===== config.mk =====
export PLATFORM = asap7
export DESIGN_NAME = gemm_sequencer
export DESIGN_NICKNAME = d
export VERILOG_FILES = /design/src/rtl/gemm_seq_pkg.sv /design/src/rtl/gemm_req_fifo.sv /design/src/rtl/gemm_sequencer.sv
export SDC_FILE = /design/constraint.sdc
export NUM_CORES = 1
export LEC_CHECK = 0
export ABC_AREA = 1
export ABC_CLOCK_PERIOD_IN_PS = 430
export BUFFER_PORTS_ARGS = -buffer_cell BUFx3_ASAP7_75t_R
export CAP_MARGIN = 0
export CORE_ASPECT_RATIO = 0.5
export CORE_MARGIN = 1
export CORE_UTILIZATION = 46
export CORNER = TC
export CTS_CLUSTER_DIAMETER = 50
export DETAILED_ROUTE_END_ITERATION = 8
export GPL_TIMING_DRIVEN = 0
export HOLD_SLACK_MARGIN = 2.0
export MAX_ROUTING_LAYER = M5
export PLACE_DENSITY_LB_ADDON = 0.2
export RECOVER_POWER = 25
export SYNTH_ARGS = -nofsm -noshare
export SYNTH_HDL_FRONTEND = slang
export SYNTH_HIERARCHICAL = 1
export SYNTH_MINIMUM_KEEP_SIZE = 0
export SYNTH_SLANG_ARGS = --single-unit

===== constraint.sdc =====
# times in ps, capacitances in fF
create_clock -name CLK -period 430 [get_ports CLK]
set_clock_uncertainty 20 [all_clocks]
set_input_delay 21.5 -clock CLK [delete_from_list [all_inputs] [get_ports CLK]]
set_output_delay 21.5 -clock CLK [all_outputs]
set_load 2 [all_outputs]

===== src/rtl/gemm_seq_pkg.sv =====
// Shared types for the GEMM issue sequencer: queued request,
// delay-line writeback tag and FSM state.
package gemm_seq_pkg;

    localparam int GS_DIM   = 4;
    localparam int GS_REG_W = 4;
    localparam int GS_ROW_W = $clog2(GS_DIM);

    typedef struct packed {
        logic                new_weight;
        logic [GS_REG_W-1:0] rs1;
        logic [GS_REG_W-1:0] rs2;
        logic [GS_REG_W-1:0] rs3;
        logic [GS_REG_W-1:0] rd;
    } gemm_req_t;

    typedef struct packed {
        logic                valid;
        logic [GS_REG_W-1:0] rd;
        logic [GS_ROW_W-1:0] row;
    } wb_tag_t;

    typedef enum logic [1:0] {
        GS_IDLE  = 2'd0,
        GS_WLOAD = 2'd1,
        GS_FEED  = 2'd2
    } gemm_seq_state_t;

endpackage


===== src/rtl/gemm_req_fifo.sv =====
// Small request queue between fu_gemm and the sequencer FSM.
// Pushes while full are ignored; upstream holds the request.
module gemm_req_fifo
    import gemm_seq_pkg::*;
#(
    parameter int DEPTH = 2
) (
    input  logic      clk,
    input  logic      rst_n,
    input  logic      push,
    input  gemm_req_t din,
    input  logic      pop,
    output gemm_req_t dout,
    output logic      full,
    output logic      empty
);

    localparam int AW = (DEPTH > 1) ? $clog2(DEPTH) : 1;
    localparam int CW = $clog2(DEPTH + 1);

    gemm_req_t     mem [DEPTH];
    logic [AW-1:0] wptr;
    logic [AW-1:0] rptr;
    logic [CW-1:0] count;
    logic          do_push;
    logic          do_pop;

    function automatic logic [AW-1:0] nxt(input logic [AW-1:0] p);
        return (p == AW'(DEPTH - 1)) ? '0 : p + AW'(1);
    endfunction

    assign full    = (count == CW'(DEPTH));
    assign empty   = (count == '0);
    assign do_push = push && !full;
    assign do_pop  = pop && !empty;
    assign dout    = mem[rptr];

    always_ff @(posedge clk or negedge rst_n) begin
        if (!rst_n) begin
            wptr  <= '0;
            rptr  <= '0;
            count <= '0;
            for (int i = 0; i < DEPTH; i++) begin
                mem[i] <= '0;
            end
        end else begin
            if (do_push) begin
                mem[wptr] <= din;
                wptr      <= nxt(wptr);
            end
            if (do_pop) begin
                rptr <= nxt(rptr);
            end
            if (do_push && !do_pop) begin
                count <= count + CW'(1);
            end else if (do_pop && !do_push) begin
                count <= count - CW'(1);
            end
        end
    end

endmodule


===== src/rtl/gemm_sequencer.sv =====
// Sequences GEMM ops into row reads, systolic-array strobes and
// delayed writeback tags, with RAW and weight-reload drain interlocks.
module gemm_sequencer
    import gemm_seq_pkg::*;
#(
    parameter int DIM        = GS_DIM,
    parameter int REG_W      = GS_REG_W,
    parameter int FIFO_DEPTH = 2,
    parameter int ARRAY_LAT  = 8
) (
    input  logic                   CLK,
    input  logic                   nRST,
    input  logic                   gemm_enable,
    input  logic                   new_weight_in,
    input  logic [REG_W-1:0]       rs1_in,
    input  logic [REG_W-1:0]       rs2_in,
    input  logic [REG_W-1:0]       rs3_in,
    input  logic [REG_W-1:0]       rd_in,
    output logic                   gemm_ready,
    output logic                   rf_ren,
    output logic [REG_W-1:0]       rf_raddr_a,
    output logic [REG_W-1:0]       rf_raddr_b,
    output logic [$clog2(DIM)-1:0] rf_row,
    input  logic                   rf_ready,
    output logic                   sa_weight_load,
    output logic                   sa_input_push,
    output logic                   wb_valid,
    output logic [REG_W-1:0]       wb_rd,
    output logic [$clog2(DIM)-1:0] wb_row,
    output logic                   busy
);

    localparam int            RW   = $clog2(DIM);
    localparam logic [RW-1:0] LAST = RW'(DIM - 1);

    gemm_req_t       req_in;
    gemm_req_t       head;
    logic            fifo_full;
    logic            fifo_empty;
    logic            pop;
    gemm_seq_state_t state;
    logic [RW-1:0]   row;
    logic            weights_valid;
    logic [REG_W-1:0] cur_rs1;
    logic [REG_W-1:0] cur_rs2;
    logic [REG_W-1:0] cur_rs3;
    logic [REG_W-1:0] cur_rd;
    wb_tag_t         dl [ARRAY_LAT];
    logic            hazard;
    logic            dl_empty;
    logic            need_wload;
    logic            push_row;

    assign req_in = gemm_req_t'{
        new_weight: new_weight_in,
        rs1: rs1_in, rs2: rs2_in,
        rs3: rs3_in, rd: rd_in
    };

    gemm_req_fifo #(.DEPTH(FIFO_DEPTH)) u_fifo (
        .clk   (CLK),
        .rst_n (nRST),
        .push  (gemm_enable),
        .din   (req_in),
        .pop   (pop),
        .dout  (head),
        .full  (fifo_full),
        .empty (fifo_empty)
    );

    // Every valid delay-line stage is a row still owed to its rd.
    always_comb begin
        hazard   = 1'b0;
        dl_empty = 1'b1;
        for (int i = 0; i < ARRAY_LAT; i++) begin
            if (dl[i].valid) begin
                dl_empty = 1'b0;
                if (dl[i].rd == head.rs1 ||
                    dl[i].rd == head.rs2 ||
                    dl[i].rd == head.rs3) begin
                    hazard = 1'b1;
                end
            end
        end
    end

    assign need_wload = head.new_weight || !weights_valid;
    assign pop = (state == GS_IDLE) && !fifo_empty && !hazard
              && (dl_empty || !need_wload);
    assign push_row = (state == GS_FEED) && rf_ready;

    always_ff @(posedge CLK or negedge nRST) begin
        if (!nRST) begin
            state         <= GS_IDLE;
            row           <= '0;
            weights_valid <= 1'b0;
            cur_rs1       <= '0;
            cur_rs2       <= '0;
            cur_rs3       <= '0;
            cur_rd        <= '0;
        end else begin
            unique case (state)
                GS_IDLE: begin
                    if (pop) begin
                        cur_rs1 <= head.rs1;
                        cur_rs2 <= head.rs2;
                        cur_rs3 <= head.rs3;
                        cur_rd  <= head.rd;
                        row     <= '0;
                        state   <= need_wload ? GS_WLOAD : GS_FEED;
                    end
                end
                GS_WLOAD: begin
                    if (rf_ready) begin
                        if (row == LAST) begin
                            row           <= '0;
                            weights_valid <= 1'b1;
                            state         <= GS_FEED;
                        end else begin
                            row <= row + RW'(1);
                        end
                    end
                end
                GS_FEED: begin
                    if (rf_ready) begin
                        if (row == LAST) begin
                            row   <= '0;
                            state <= GS_IDLE;
                        end else begin
                            row <= row + RW'(1);
                        end
                    end
                end
                default: state <= GS_IDLE;
            endcase
        end
    end

    // Free-running: the array drains at a fixed rate whatever the RF does.
    always_ff @(posedge CLK or negedge nRST) begin
        if (!nRST) begin
            for (int i = 0; i < ARRAY_LAT; i++) begin
                dl[i] <= '0;
            end
        end else begin
            dl[0] <= push_row
                   ? wb_tag_t'{valid: 1'b1, rd: cur_rd, row: row}
                   : wb_tag_t'('0);
            for (int i = 1; i < ARRAY_LAT; i++) begin
                dl[i] <= dl[i-1];
            end
        end
    end

    assign gemm_ready     = !fifo_full;
    assign rf_ren         = (state != GS_IDLE);
    assign rf_raddr_a     = (state == GS_WLOAD) ? cur_rs2 :
                            (state == GS_FEED)  ? cur_rs1 : '0;
    assign rf_raddr_b     = (state == GS_FEED) ? cur_rs3 : '0;
    assign rf_row         = rf_ren ? row : '0;
    assign sa_weight_load = (state == GS_WLOAD) && rf_ready;
    assign sa_input_push  = push_row;
    assign wb_valid       = dl[ARRAY_LAT-1].valid;
    assign wb_rd          = dl[ARRAY_LAT-1].rd;
    assign wb_row         = dl[ARRAY_LAT-1].row;
    assign busy           = !fifo_empty || rf_ren || !dl_empty;

endmodule


-- Word-level counts from Yosys, hierarchy flattened
Index checks and enable logic that the tools add are counted.
- register bits after elaboration: 115
- bits in latches: 0
- memory bits (writable): 0
- bits in read-only memories: 0
- bits of input ports: 21
- output and inout bits: 22
- logic and storage cells: 186
- memories kept: 0
- add/sub/neg operators: 5
- $mul: 0
- divide/modulo/power cells: 0
- $lt $le $gt $ge: 3
- equality and inequality tests: 34
- shifts and indexed selects: 0
- muxes and demuxes: 50
- bitwise logic cells: 2
- reduce and logical (&&, ||, !) cells: 48
- operator list (cell ; number):
    $eq 4x4->1 ; 24
    $mux 17 ; 4
    $bwmux 34 ; 1
    $mux 1 ; 26
    $mux 2 ; 12
    $logic_or 1x1->1 ; 20
    $demux 17 s1 ; 1
    $mux 4 ; 3
    $logic_and 1x1->1 ; 10
    $logic_not 1->1 ; 8
    $ne 2x2->1 const B ; 4
    $mux 7 ; 1
    $eq 2x2->1 const B ; 3
    $pmux 2 s3 ; 1
    $reduce_and 3->1 ; 2
    $reduce_bool 2->1 ; 3
    $reduce_and 5->1 ; 1
    $add 2x1->2 const B ; 2
    $ge 2x2->1 const B ; 2
    $logic_not 2->1 ; 2
    $ne 2x1->1 const B ; 2
    $not 1->2 ; 2
    $pmux 2 s2 ; 1
    $add 1x1->1 const B ; 2
    other kinds (5) ; 5

-- Longest topological paths before layout
Gate-level depths: netlist (run 1).
- word-level depth: 30
- gate-level depth with buffers: 17

-- By module
The synthesis (run 1) kept the hierarchy.
- modules (own cells, without submodules) (module ; instances ; cells an instance ; area an instance (um^2) ; seq. area each (um^2)):
    gemm_sequencer ; 1 ; 429 ; 66.791 ; 29.189
    gemm_req_fifo ; 1 ; 249 ; 37.208 ; 14.405

-- Least setup slack after synthesis (run 1)
Ideal clock, no wire load.
- kind: register -> register
- from: register u_fifo.rptr
- to: register u_fifo.rptr
- data arrival time: 440.3 ps
- data required time: 391.1 ps
- path slack: -49.2 ps
- cell stages (with the launch flop): 18
- path through: DFFASRHQNx1 > BUFx2 > BUFx2 > NOR2x1 > AO21x1 > BUFx6f > XOR2x2 > NAND2x1 > NOR2x1 > NOR2x1 > AOI21x1 > NOR2x1 > NAND3x2 > NOR2x2 > BUFx4f > INVx1 > AO21x1 > XOR2x2
- RTL lines (what ; RTL line ; source):
    from (decl) ; gemm_req_fifo.sv:23 ; logic [AW-1:0] rptr;
    from (signal assigned) ; gemm_req_fifo.sv:52 ; rptr <= nxt(rptr);

==> results of run 1 <==
==> how the worst max path moves through the flow <==
stage                                         end  slack (ps)  cells after the start
after floorplan           u_fifo/rptr$_DFFE_PN0P_          -2                     17
after global placement    u_fifo/rptr$_DFFE_PN0P_         -45                     17
after detailed placement  u_fifo/rptr$_DFFE_PN0P_         -45                     17
after CTS                 u_fifo/rptr$_DFFE_PN0P_         -11                     16
after global routing      u_fifo/rptr$_DFFE_PN0P_         -26                     17
final                     u_fifo/rptr$_DFFE_PN0P_         -15                     16
==> power groups by stage <==
stage          clock network [mW]  registers [mW]  logic [mW]
3_3_place_gp                    0           0.480        1.40
6_report                    0.351           0.475        1.58
5_1_grt                     0.367           0.482        1.65
4_1_cts                     0.355           0.476        1.53
2_1_floorplan                   0           0.471        1.25
3_5_place_dp                    0           0.482        1.41
==> routing by layer <==
layer  share of wire (%)  vias to the layer above
M1                     -                     2579
M2                    41                     3714
M3                    51                      235
M4                   5.7                       44
M5                   2.0                        0
M6                     0                        0
M7                     0                        -
==> worst register-to-register path: cells and delay by family, from the launching register on <==
family                 cells  stage delay, ps
flip-flops                 1              60
buffers and inverters      5             115
AO/OA/AOI/OAI              3              85
XOR/XNOR                   2              65
AND/OR/NAND/NOR            6              86
==> cell type report <==
class	count	area, um^2
clock buffer	21	4.068
buffer	42	5.555
inverter	109	4.884
tap	78	2.274
multi-input combinational	410	50.99
tie	115	5.030
clock inverter	10	0.9185
fill	1146	90.47
timing repair buffer	189	15.69
sequential	115	43.59
==> registers in the layout (all words and copies together), names as in the netlist, 4 cells and up <==
name        cells
u_fifo/mem     34
cur_rd          4
wb_rd           4
dl             49
cur_rs2         4
cur_rs1         4
cur_rs3         4
==> cell families after synthesis <==
logic type,count (synthesis),share of synthesized area [%]
buf+inv,151,9.351
simple gates,215,23.08
other cells,2,0.08412
compound gates,95,10.15
flops,115,41.92
xor+xnor,100,15.42
==> per-stage QoR <==
step	TNS (ps)	setup WS [ps]	instance area, um^2
final	-166.4	-14.85	133.0
after global routing	-429.6	-26.50	133.0
after CTS	-137.1	-10.70	131.4
after detailed placement	-336.1	-44.71	116.1
after global placement	-338.7	-45.01	115.2
after floorplan	-1.699	-1.699	109.4
==> cells in the final DEF (no fill, tap or decap), types with 20 or more instances in the layout <==
| cell | Yosys | final |
|---|---|---|
| NAND2x2_ASAP7_75t_R | 30 | 36 |
| XNOR2x2_ASAP7_75t_R | 20 | 20 |
| DFFASRHQNx1_ASAP7_75t_R | 115 | 115 |
| XOR2x2_ASAP7_75t_R | 80 | 80 |
| BUFx3_ASAP7_75t_R | 3 | 64 |
| NOR2x1_ASAP7_75t_R | 64 | 64 |
| INVx1_ASAP7_75t_R | 106 | 105 |
| TIEHIx1_ASAP7_75t_R | 2 | 115 |
| BUFx6f_ASAP7_75t_R | 22 | 25 |
| AO21x1_ASAP7_75t_R | 24 | 21 |
| NAND2x1_ASAP7_75t_R | 56 | 50 |
| NAND3x1_ASAP7_75t_R | 40 | 40 |
| OAI21x1_ASAP7_75t_R | 56 | 56 |
| BUFx2_ASAP7_75t_R | 12 | 131 |
==> timing repair <==
action                     4_1_cts  5_1_grt
setup endpoints to repair       19       20
pin swaps                        5        8
setup buffers                   12       10
hold buffers                   120        0
resized for setup                6       10
hold endpoints to repair       123        0
gates cloned                     2        2
==> run summary, run 1 <==
* 2.410 mW — power after layout
* 23.26 um — die width
* 444.8 ps — min cycle time layout
* 40.85% — share of layout cells above drive strength 1
* 0 — max-capacitance violation count
* 0 — final count of hold timing violations
* finished with violations — outcome
* 784 um — routed length on M2
* 0 — Max Slew Vio Count
* 59.52% — share of the core filled with cells in the final layout
* 14.6% — clock share of power
* 43 — I/O pin cnt
* 103.5% — fraction of the cycle the final worst path needs
* -15 ps — Register-to-Register Setup Slack
* reg -> reg — kind of critical path
* flop — type of element capturing the critical path
* in -> async — type of the tightest min-delay check
* 0 — total DRC errors in the routed layout
* u_fifo/rptr$_DFFE_PN0P_ — reg-to-reg critical path startpoint
* 43.55% — relative slew slack
* u_fifo/rptr$_DFFE_PN0P_ — Critical path origin
* u_fifo/rptr$_DFFE_PN0P_ — Reg2Reg Capture Point
* 10.23 ps — Fin Hold WS
* 478 ps — required time at the endpoint of the critical path
* 4 — H-tree depth
* 41.92% — sequential share of the synthesized area
* 180.6 ps — slew at the pin with the worst max-slew slack
* 19.7% — sequential group share of total power
* 104.0 um^2 — Cell Area, Synth
* negative setup slack — failing checks
* done — clock tree from TritonCTS
* 33 — Syn. warnings
* DFFASRHQNx1_ASAP7_75t_R — cell with the most instances after synthesis
* 0 — total inserted antenna cells
* BUFx6f, BUFx12f, NOR2x1, AO21x2, BUFx2, XOR2x2, NAND2x1, NOR2x1, NOR2x1, AO21x1, NAND3x2, NOR2x2, BUFx6f, INVx4, AO21x1, XOR2x2 — Cell Chain, Critical Path
* 0 — remaining antenna violation count
* true — unrepaired setup endpoints after global routing
* 6,182 — via count of the first global-routing pass
* 6.035 — drt via density
* DFFASRHQNx1_ASAP7_75t_R — slowest cell on the critical path
* 2248 MHz — peak clock frequency supported by timing
* 115 — clk sinks
* 42 — largest net degree at the start of global routing
* 115 — number of synthesized register bits
* NOR2x1_ASAP7_75t_R — most frequent CP cell
* -14.85 ps — Worst Setup Slack, final
* 1.398 mW — Internal Power
* 0.5958 — Placer Congestion
* 19 — final setup vio count
* 5 — Buffers & Inverters on Critical Path
* 1,089 — final instance count without filler cells
* DFFASRHQNx1_ASAP7_75t_R, INVx1_ASAP7_75t_R, XOR2x2_ASAP7_75t_R — most numerous cell types in the synthesized netlist
* DFFASRHQNx1_ASAP7_75t_R — Most used DFF post-synth
* 6 — maximum fanout along the worst path
* 27.88% — synthesis-to-layout area growth
* 3093 um — global-route wire length before repair
* 17 — number of buffers inserted during clock tree synthesis
* 17.08% — GRT M3 Usage
* buffers and inverters — family of cells with the greatest summed delay on the critical path
* 29 — Synth cell types
* M2 — busiest grt layer
* 6.661 mV — worst supply voltage drop on vdd
* 41.92% — area share of the largest cell type after synthesis
* 46.54% — effective utilization at floorplan
* DFFASRHQNx1_ASAP7_75t_R — cell type contributing the most total cell area after synthesis
* 10.92% — GRT Total Usage
* 100.0% — Async S/R FF share, synth
* 912 — number of placed instances, taps included
* 84 ps — clock insertion delay at the later pin of the skew report
* 95.49 nW — total leakage power
* 41.98% — Switching Share
* 1.767 um — wire per inst
* 493 ps — signal arrival time at the worst endpoint
* 1924 um — routed wire length
* 2 — Bufs on Longest Clock Path
* 96 — starting DRC count in detailed routing
* 990 um — amount of wire on M3 after detailed routing
* DFFASRHQNx1_ASAP7_75t_R, XOR2x2_ASAP7_75t_R, OAI21x1_ASAP7_75t_R — main area contributors after synthesis
* 12.63 um — die outline height
* 293.9 um^2 — area of the die
* 110 um — wire length on M4
* 18,120 nW/um^2 — power per cell area
* 39 — standard-cell row count
* 0 — total overflow reported by the global router
* 65.7% — combinational group share of total power
* 1301 um — half-perimeter wire length after detailed placement
* BUFx4_ASAP7_75t_R — master cell of the clock root buffer
* 60 ps — largest incremental delay on the critical path
* 1.012 mW — switching power of the nets
* 223.5 um^2 — floorplan core area
* 678 — Syn Inst Count
* 6,572 — vias post-DR
* 1,020 — fin nets
* 0.1534 um^2 — Avg Inst Size Synth
* 2.475% — M4 Resource Use GR
* 19.57% — M2 demand-to-capacity share in global routing
* 41 — number of buffer cells added on primary ports
* 3 — 1st-pass router iterations
* 15 ps — clock transition at the registers of the reported paths
* 16 — Reg2Reg Depth
* flop — category of the worst setup path launch point
Note: power is estimated with default switching activity, not from simulation.
==> run 2, diff against run 1 <==
Settings changed: ABC_AREA 1 to 0.
==> run summary, run 2 <==
* in -> reg — type of the tightest min-delay check
* negative setup slack — failing checks
* 478 ps — required time at the endpoint of the critical path, about the same
* 262.5 um^2 — area of the die, -11%
* DFFASRHQNx1_ASAP7_75t_R — cell with the most instances after synthesis
* 1152 um — half-perimeter wire length after detailed placement, -11%
* 44 — largest net degree at the start of global routing, +4.8%
* 47.07% — share of layout cells above drive strength 1, +6.2 points
* 87.57 nW — total leakage power, -8.3%
* 911 — fin nets, -11%
* 1.562 mW — Internal Power, +12%
* 19,980 nW/um^2 — power per cell area, +10%
* 458.2 ps — min cycle time layout, +13.38 ps
* 36 — standard-cell row count, -7.7%
* 115 — clk sinks, unchanged
* BUFx6f, BUFx12f, NAND2x2, OA21x2, BUFx6f, XNOR2x2, OR4x1, AO31x2, AND4x1, BUFx6f, NAND2x2, BUFx6f, INVx4, OR3x1, OAI21x1, AO21x1 — Cell Chain, Critical Path
* 106.6% — fraction of the cycle the final worst path needs, +3.1 points
* 34.65% — Switching Share, -7.3 points
* 1,037 — number of filler instances in the final layout, -9.5%
* 60 ps — largest incremental delay on the critical path, about the same
* flop — type of element capturing the critical path
* 5.929 mV — worst supply voltage drop on vdd, -11%
* DFFASRHQNx1_ASAP7_75t_R — Most used DFF post-synth
* 16 — Reg2Reg Depth, unchanged
* 33 — Synth cell types, +14%
* 43 — I/O pin cnt, unchanged
* 42 — number of buffer cells added on primary ports, +2.4%
* 30.87% — synthesis-to-layout area growth
* DFFASRHQNx1_ASAP7_75t_R — slowest cell on the critical path
* 34.04% — relative slew slack, -9.5 points
* BUFx6f_ASAP7_75t_R — most frequent CP cell
* 0 — final count of hold timing violations, unchanged
* 59.4% — combinational group share of total power, -6.3 points
* 4 — H-tree depth, unchanged
* 33 — Syn. warnings, unchanged
* 47.70% — sequential share of the synthesized area, +5.8 points
* 49 — max reg flops, unchanged
* 61.92% — share of the core filled with cells in the final layout, +2.4 points
* 0 — remaining antenna violation count, unchanged
* flop — category of the worst setup path launch point
* 0.1560 um^2 — Avg Inst Size Synth, +1.7%
* 47.31% — effective utilization at floorplan, +0.77 points
* 1.903 um — wire per inst, +7.7%
* finished with violations — outcome
* 0 — total overflow reported by the global router, unchanged
* 815 — number of placed instances, taps included, -11%
* 0 — max-capacitance violation count, unchanged
* BUFx4_ASAP7_75t_R — master cell of the clock root buffer
* 828.0 uW — switching power of the nets, -18%
* -28.22 ps — Worst Setup Slack, final, -13.38 ps
* 23 — final setup vio count, +4
* 2 — Bufs on Longest Clock Path, unchanged
* 6 — Buffers & Inverters on Critical Path, +1
* 5,668 — via count of the first global-routing pass, -8.3%
* 91.39 um^2 — Cell Area, Synth, -12%
* 0.6321 — Placer Congestion, +6.1%
* reg -> reg — kind of critical path
* 100.0% — Async S/R FF share, synth, unchanged
* DFFASRHQNx1_ASAP7_75t_R — cell type contributing the most total cell area after synthesis
* 193.2 um^2 — floorplan core area, -14%
* dl: 49 flops, u_fifo/mem: 34 flops — top flop regs
* 11.10% — GRT Total Usage, +0.18 points
* 6,172 — vias post-DR, -6.1%
* 506 ps — signal arrival time at the worst endpoint, +13 ps
* rs3_in[2] — HP Start
* 17 — number of buffers inserted during clock tree synthesis, unchanged
* DFFASRHQNx1_ASAP7_75t_R, INVx1_ASAP7_75t_R, XNOR2x2_ASAP7_75t_R — most numerous cell types in the synthesized netlist
* 21.93 um — die width, -5.7%
* 0 — total DRC errors in the routed layout, unchanged
* 14 ps — clock transition at the registers of the reported paths, about the same
* done — clock tree from TritonCTS
* BUFx2_ASAP7_75t_R, DFFASRHQNx1_ASAP7_75t_R, TIEHIx1_ASAP7_75t_R — top library cells by usage in the layout, fill and taps aside
* 2182 MHz — peak clock frequency supported by timing, -2.9%
* 1855 um — routed wire length, -3.6%
* 0 — Max Slew Vio Count, unchanged
* u_fifo/mem[6]$_DFFE_PN0P_ — worst-case hold path end point
* 11.97 um — die outline height, -5.3%
* 84 ps — clock insertion delay at the later pin of the skew report, about the same
* 211.1 ps — slew at the pin with the worst max-slew slack, +30.44 ps
* 586 — Syn Inst Count, -14%
* 47.70% — area share of the largest cell type after synthesis, +5.8 points
* 6.330 — drt via density, +4.9%
* 0 — total inserted antenna cells, unchanged
* 975 — final instance count without filler cells, -10%
* 98 — starting DRC count in detailed routing, +2.1%
* u_fifo/rptr$_DFFE_PN0P_ — reg-to-reg critical path startpoint
* 7 — maximum fanout along the worst path, +1
* true — unrepaired setup endpoints after global routing
* 2783 um — global-route wire length before repair, -10%
* DFFASRHQNx1_ASAP7_75t_R, XNOR2x2_ASAP7_75t_R, INVx1_ASAP7_75t_R — main area contributors after synthesis
* dl — register ranked first by flip-flop count
* 4 — 1st-pass router iterations, +1
* u_fifo/count[0]$_DFFE_PN0P_ — Reg2Reg Capture Point
* BUFx2_ASAP7_75t_R — most common cell after layout, fill and taps aside
* -28 ps — Register-to-Register Setup Slack, -13 ps
* 15.7% — clock share of power, +1.1 points
* 24.9% — sequential group share of total power, +5.2 points
* 6 — Cells on Worst Hold Path
* buffers and inverters — family of cells with the greatest summed delay on the critical path
* 115 — number of synthesized register bits, unchanged
run 2: metrics by stage:
stage / power, mW / instance area (um^2) / hold WS (ps) / setup WS [ps] / TNS [ps]
final: 2.390 / 119.6 / 8.722 / -28.22 / -328.4
after global routing: 2.465 / 119.6 / 4.559 / -35.46 / -493.7
after CTS: 2.290 / 117.4 / 5.037 / -32.66 / -349.6
after detailed placement: 1.847 / 103.9 / 23.57 / -70.08 / -413.4
after global placement: 1.830 / 103.1 / 25.94 / -66.40 / -384.6
after floorplan: 1.674 / 97.35 / -19.66 / -25.48 / -55.98
run 2: power groups by stage:
stage                     Sequential, mW  Combinational, mW  Clock (mW)
after global routing               0.604               1.47       0.388
after detailed placement           0.600               1.25           0
final                              0.595               1.42       0.375
after CTS                          0.594               1.32       0.378
after floorplan                    0.582               1.09           0
after global placement             0.599               1.23           0
run 2: cell families (layout without fill, tap and decap cells):
kind of cell | Yosys count | count (layout) | synth area share (%)
flops | 115 | 115 | 47.70
xor+xnor | 98 | 98 | 17.26
simple gates | 134 | 134 | 13.59
compound gates | 98 | 100 | 12.09
other cells | 2 | 115 | 0.09572
buf+inv | 139 | 341 | 9.253
run 2: worst min-delay path, cell delays in order:
cell and delay (ps):
BUFx2_ASAP7_75t_R 15, BUFx2_ASAP7_75t_R 17, BUFx2_ASAP7_75t_R 17, BUFx3_ASAP7_75t_R 16, BUFx2_ASAP7_75t_R 18, OA21x2_ASAP7_75t_R 22
run 2: repair_timing:
item,4_1_cts,5_1_grt
setup buffers,6,15
resized for setup,3,16
setup endpoints to repair,21,23
pin swaps,2,6
hold buffers,102,0
cloned,1,8
hold endpoints to repair,116,0
run 2: layout make-up:
class	count	area (um^2)	share of cell area, %
Sequential cell	115	43.59	36.45
Multi-Input combinational cell	332	39.63	33.13
Timing Repair Buffer	172	14.20	11.87
Buffer	35	5.088	4.255
Tie cell	115	5.030	4.206
Clock buffer	27	4.986	4.169
Inverter	102	4.578	3.828
Tap cell	72	2.100	1.755
Clock inverter	5	0.3937	0.3291
run 2: worst max path at each step:
stage	cells after the start	start	slack, ps	end
floorplan	15	u_fifo/rptr$_DFFE_PN0P_	-25	u_fifo/count[0]$_DFFE_PN0P_
global placement	15	u_fifo/rptr$_DFFE_PN0P_	-66	u_fifo/count[0]$_DFFE_PN0P_
detailed placement	15	u_fifo/rptr$_DFFE_PN0P_	-70	u_fifo/count[0]$_DFFE_PN0P_
CTS	16	u_fifo/rptr$_DFFE_PN0P_	-33	u_fifo/count[0]$_DFFE_PN0P_
global route	16	u_fifo/rptr$_DFFE_PN0P_	-35	u_fifo/count[0]$_DFFE_PN0P_
finish	16	u_fifo/rptr$_DFFE_PN0P_	-28	u_fifo/count[0]$_DFFE_PN0P_
run 2: metal layers:
layer | wire length [um] | vias up | GRT usage (%) | part of all wire (%)
M7 | 0 | - | - | 0
M1 | - | 2319 | - | -
M4 | 152 | 51 | 2.040 | 8.2
M3 | 895 | 315 | 17.51 | 48
M2 | 760 | 3487 | 19.61 | 41
M6 | 0 | 0 | - | 0
M5 | 46 | 0 | 2.431 | 2.5
==> run 3, diff against run 2 <==
Settings changed: CORE_UTILIZATION 46 to 30.
==> run summary, run 3 (same netlist as run 2, synthesis figures left out) <==
* finished with violations — outcome
* negative setup slack — failing checks
* 12 ps — clock transition at the registers of the reported paths, -3 ps
* 1,503 — number of filler instances in the final layout, +45%
* reg -> reg — kind of critical path
* 1913 um — routed wire length, +3.1%
* 49 — max reg flops, unchanged
* 993 — final instance count without filler cells, +1.8%
* 6,061 — vias post-DR, -1.8%
* 34.62% — synthesis-to-layout area growth
* 468 ps — required time at the endpoint of the critical path, -10 ps
* 299.2 um^2 — floorplan core area, +55%
* 382.6 um^2 — area of the die, +46%
* 42 — number of buffer cells added on primary ports, unchanged
* 507 ps — signal arrival time at the worst endpoint, about the same
* 834 — number of placed instances, taps included, +2.3%
* 74 — starting DRC count in detailed routing, -24%
* 1.926 um — wire per inst, +1.3%
* -75.58 ps — post-place setup slack, -5.502 ps
* 70.66% — relative slew slack, +37 points
* 4 — H-tree depth, unchanged
* dl — register ranked first by flip-flop count
* 6.104 — drt via density, -3.6%
* 8.043% — GRT Total Usage, -3.1 points
* 40 — largest net degree at the start of global routing, -9.1%
* 2925 um — global-route wire length before repair, +5.1%
* DFFASRHQNx1_ASAP7_75t_R, TIEHIx1_ASAP7_75t_R, BUFx2_ASAP7_75t_R — top library cells by usage in the layout, fill and taps aside
* 14.34 um — die outline height, +20%
* done — clock tree from TritonCTS
* in -> async — type of the tightest min-delay check
* 39.31 um^2 — area occupied by multi-input gates, -0.81%
* flop — type of element capturing the critical path
* 92.86 nW — total leakage power, +6.0%
* 0 — total overflow reported by the global router, unchanged
* 26.68 um — die width, +22%
* 43 — I/O pin cnt, unchanged
* dl: 49 flops, u_fifo/mem: 34 flops — top flop regs
* 0 — remaining antenna violation count, unchanged
* 911 — fin nets, unchanged
* 20,570 nW/um^2 — power per cell area, +3.0%
* 2 — Bufs on Longest Clock Path, unchanged
* 23 — final setup vio count, unchanged
* 0 — final count of hold timing violations, unchanged
* 43.59 um^2 — area of all sequential standard cells, unchanged
* 5,753 — via count of the first global-routing pass, +1.5%
* -39.24 ps — Worst Setup Slack, final, -11.01 ps
* 0 — Max Slew Vio Count, unchanged
* 0 — total DRC errors in the routed layout, unchanged
* 109.1% — fraction of the cycle the final worst path needs, +2.6 points
* 80 ps — clock insertion delay at the later pin of the skew report, -4 ps
* flop — category of the worst setup path launch point
* 5.622 mV — worst supply voltage drop on vdd, -5.2%
* 1258 um — half-perimeter wire length after detailed placement, +9.2%
* 9 — maximum fanout along the worst path, +2
* 46.84% — share of layout cells above drive strength 1, -0.22 points
* 0 — total inserted antenna cells, unchanged
* 469.2 ps — min cycle time layout, +11.01 ps
* 30.55% — effective utilization at floorplan, -17 points
* -661.8 ps — post-route setup TNS, -333.4 ps
* true — unrepaired setup endpoints after global routing
* 115 — clk sinks, unchanged
* BUFx8_ASAP7_75t_R — master cell of the clock root buffer
* 17 — number of buffers inserted during clock tree synthesis, unchanged
* 2 — 1st-pass router iterations, -2
* 45 — standard-cell row count, +25%
* 0 — max-capacitance violation count, unchanged
* 2131 MHz — peak clock frequency supported by timing, -2.3%
* 93.88 ps — slew at the pin with the worst max-slew slack, -117.2 ps
* 0.5676 — Placer Congestion, -10%
[run 3: layout make-up]
cell class	count	area share (%)
Sequential cell	115	35.43
Multi-Input combinational cell	330	31.95
Timing Repair Buffer	172	12.29
Clock buffer	28	5.878
Buffer	37	4.231
Tie cell	115	4.089
Inverter	102	3.733
Tap cell	90	2.133
Clock inverter	4	0.2607
[run 3: per-stage QoR]
step / power (mW) / util, % / hold slack [ps] / instance area [um^2]
after floorplan: 1.674 / - / -19.66 / 97.35
after global placement: 1.842 / 34.64 / 25.92 / 103.6
after detailed placement: 1.858 / 35.00 / 9.831 / 104.7
after CTS: 2.454 / 40.37 / 8.608 / 120.8
after global routing: 2.617 / 41.12 / 9.319 / 123.0
final: 2.531 / 41.12 / 12.53 / 123.0
[run 3: where the power goes]
part           internal (mW)  leakage [nW]  total [mW]  switching, mW
registers              0.471          19.0       0.594          0.123
logic                  0.864          62.3        1.43          0.564
clock network          0.353          11.5       0.508          0.155
[run 3: worst paths after layout]
check                      cells after the start                          end               startpoint  slack [ps]
hold reg to reg                                1             dl[28]$_DFF_PN0_         dl[35]$_DFF_PN0_          21
setup / recovery                              16  u_fifo/count[0]$_DFFE_PN0P_  u_fifo/rptr$_DFFE_PN0P_         -39
min in group CLK                               6    u_fifo/mem[8]$_DFFE_PN0P_                rs2_in[0]          13
setup reg to reg                              16  u_fifo/count[0]$_DFFE_PN0P_  u_fifo/rptr$_DFFE_PN0P_         -39
max in group asynchronous                      9             dl[36]$_DFF_PN0_                     nRST         216
hold / removal                                 6   u_fifo/mem[31]$_DFFE_PN0P_                     nRST          13
[run 3: critical path: stages (launching register included)]
cell and delay [ps]:
DFFASRHQNx1_ASAP7_75t_R 59, BUFx6f_ASAP7_75t_R 27, BUFx3_ASAP7_75t_R 21, NAND2x1_ASAP7_75t_R 11
OA21x2_ASAP7_75t_R 22, BUFx3_ASAP7_75t_R 29, XNOR2x2_ASAP7_75t_R 42, OR4x1_ASAP7_75t_R 41
AO31x2_ASAP7_75t_R 24, AND4x1_ASAP7_75t_R 21, BUFx6f_ASAP7_75t_R 21, NAND2x2_ASAP7_75t_R 14
BUFx6f_ASAP7_75t_R 21, INVx5_ASAP7_75t_R 8, OR3x1_ASAP7_75t_R 31, OAI21x1_ASAP7_75t_R 9
AO21x1_ASAP7_75t_R 17
[run 3: layer usage]
metal / wire length, um / global-route usage, % / vias to the layer above / part of all wire (%)
M7: 0 / - / - / 0
M6: 0 / - / 0 / 0
M5: 43 / 1.687 / 0 / 2.2
M4: 84 / 1.927 / 57 / 4.4
M3: 967 / 12.69 / 170 / 51
M2: 817 / 13.82 / 3516 / 43
M1: - / - / 2318 / -
[run 3: repair_timing]
| action | CTS | global route |
|---|---|---|
| resized for setup | 6 | 15 |
| endpoints found under the setup margin | 23 | 23 |
| setup buffers | 9 | 14 |
| hold endpoints to repair | 103 | 0 |
| hold buffers | 100 | 0 |
| pin swaps | 4 | 14 |
| cloned | 0 | 4 |
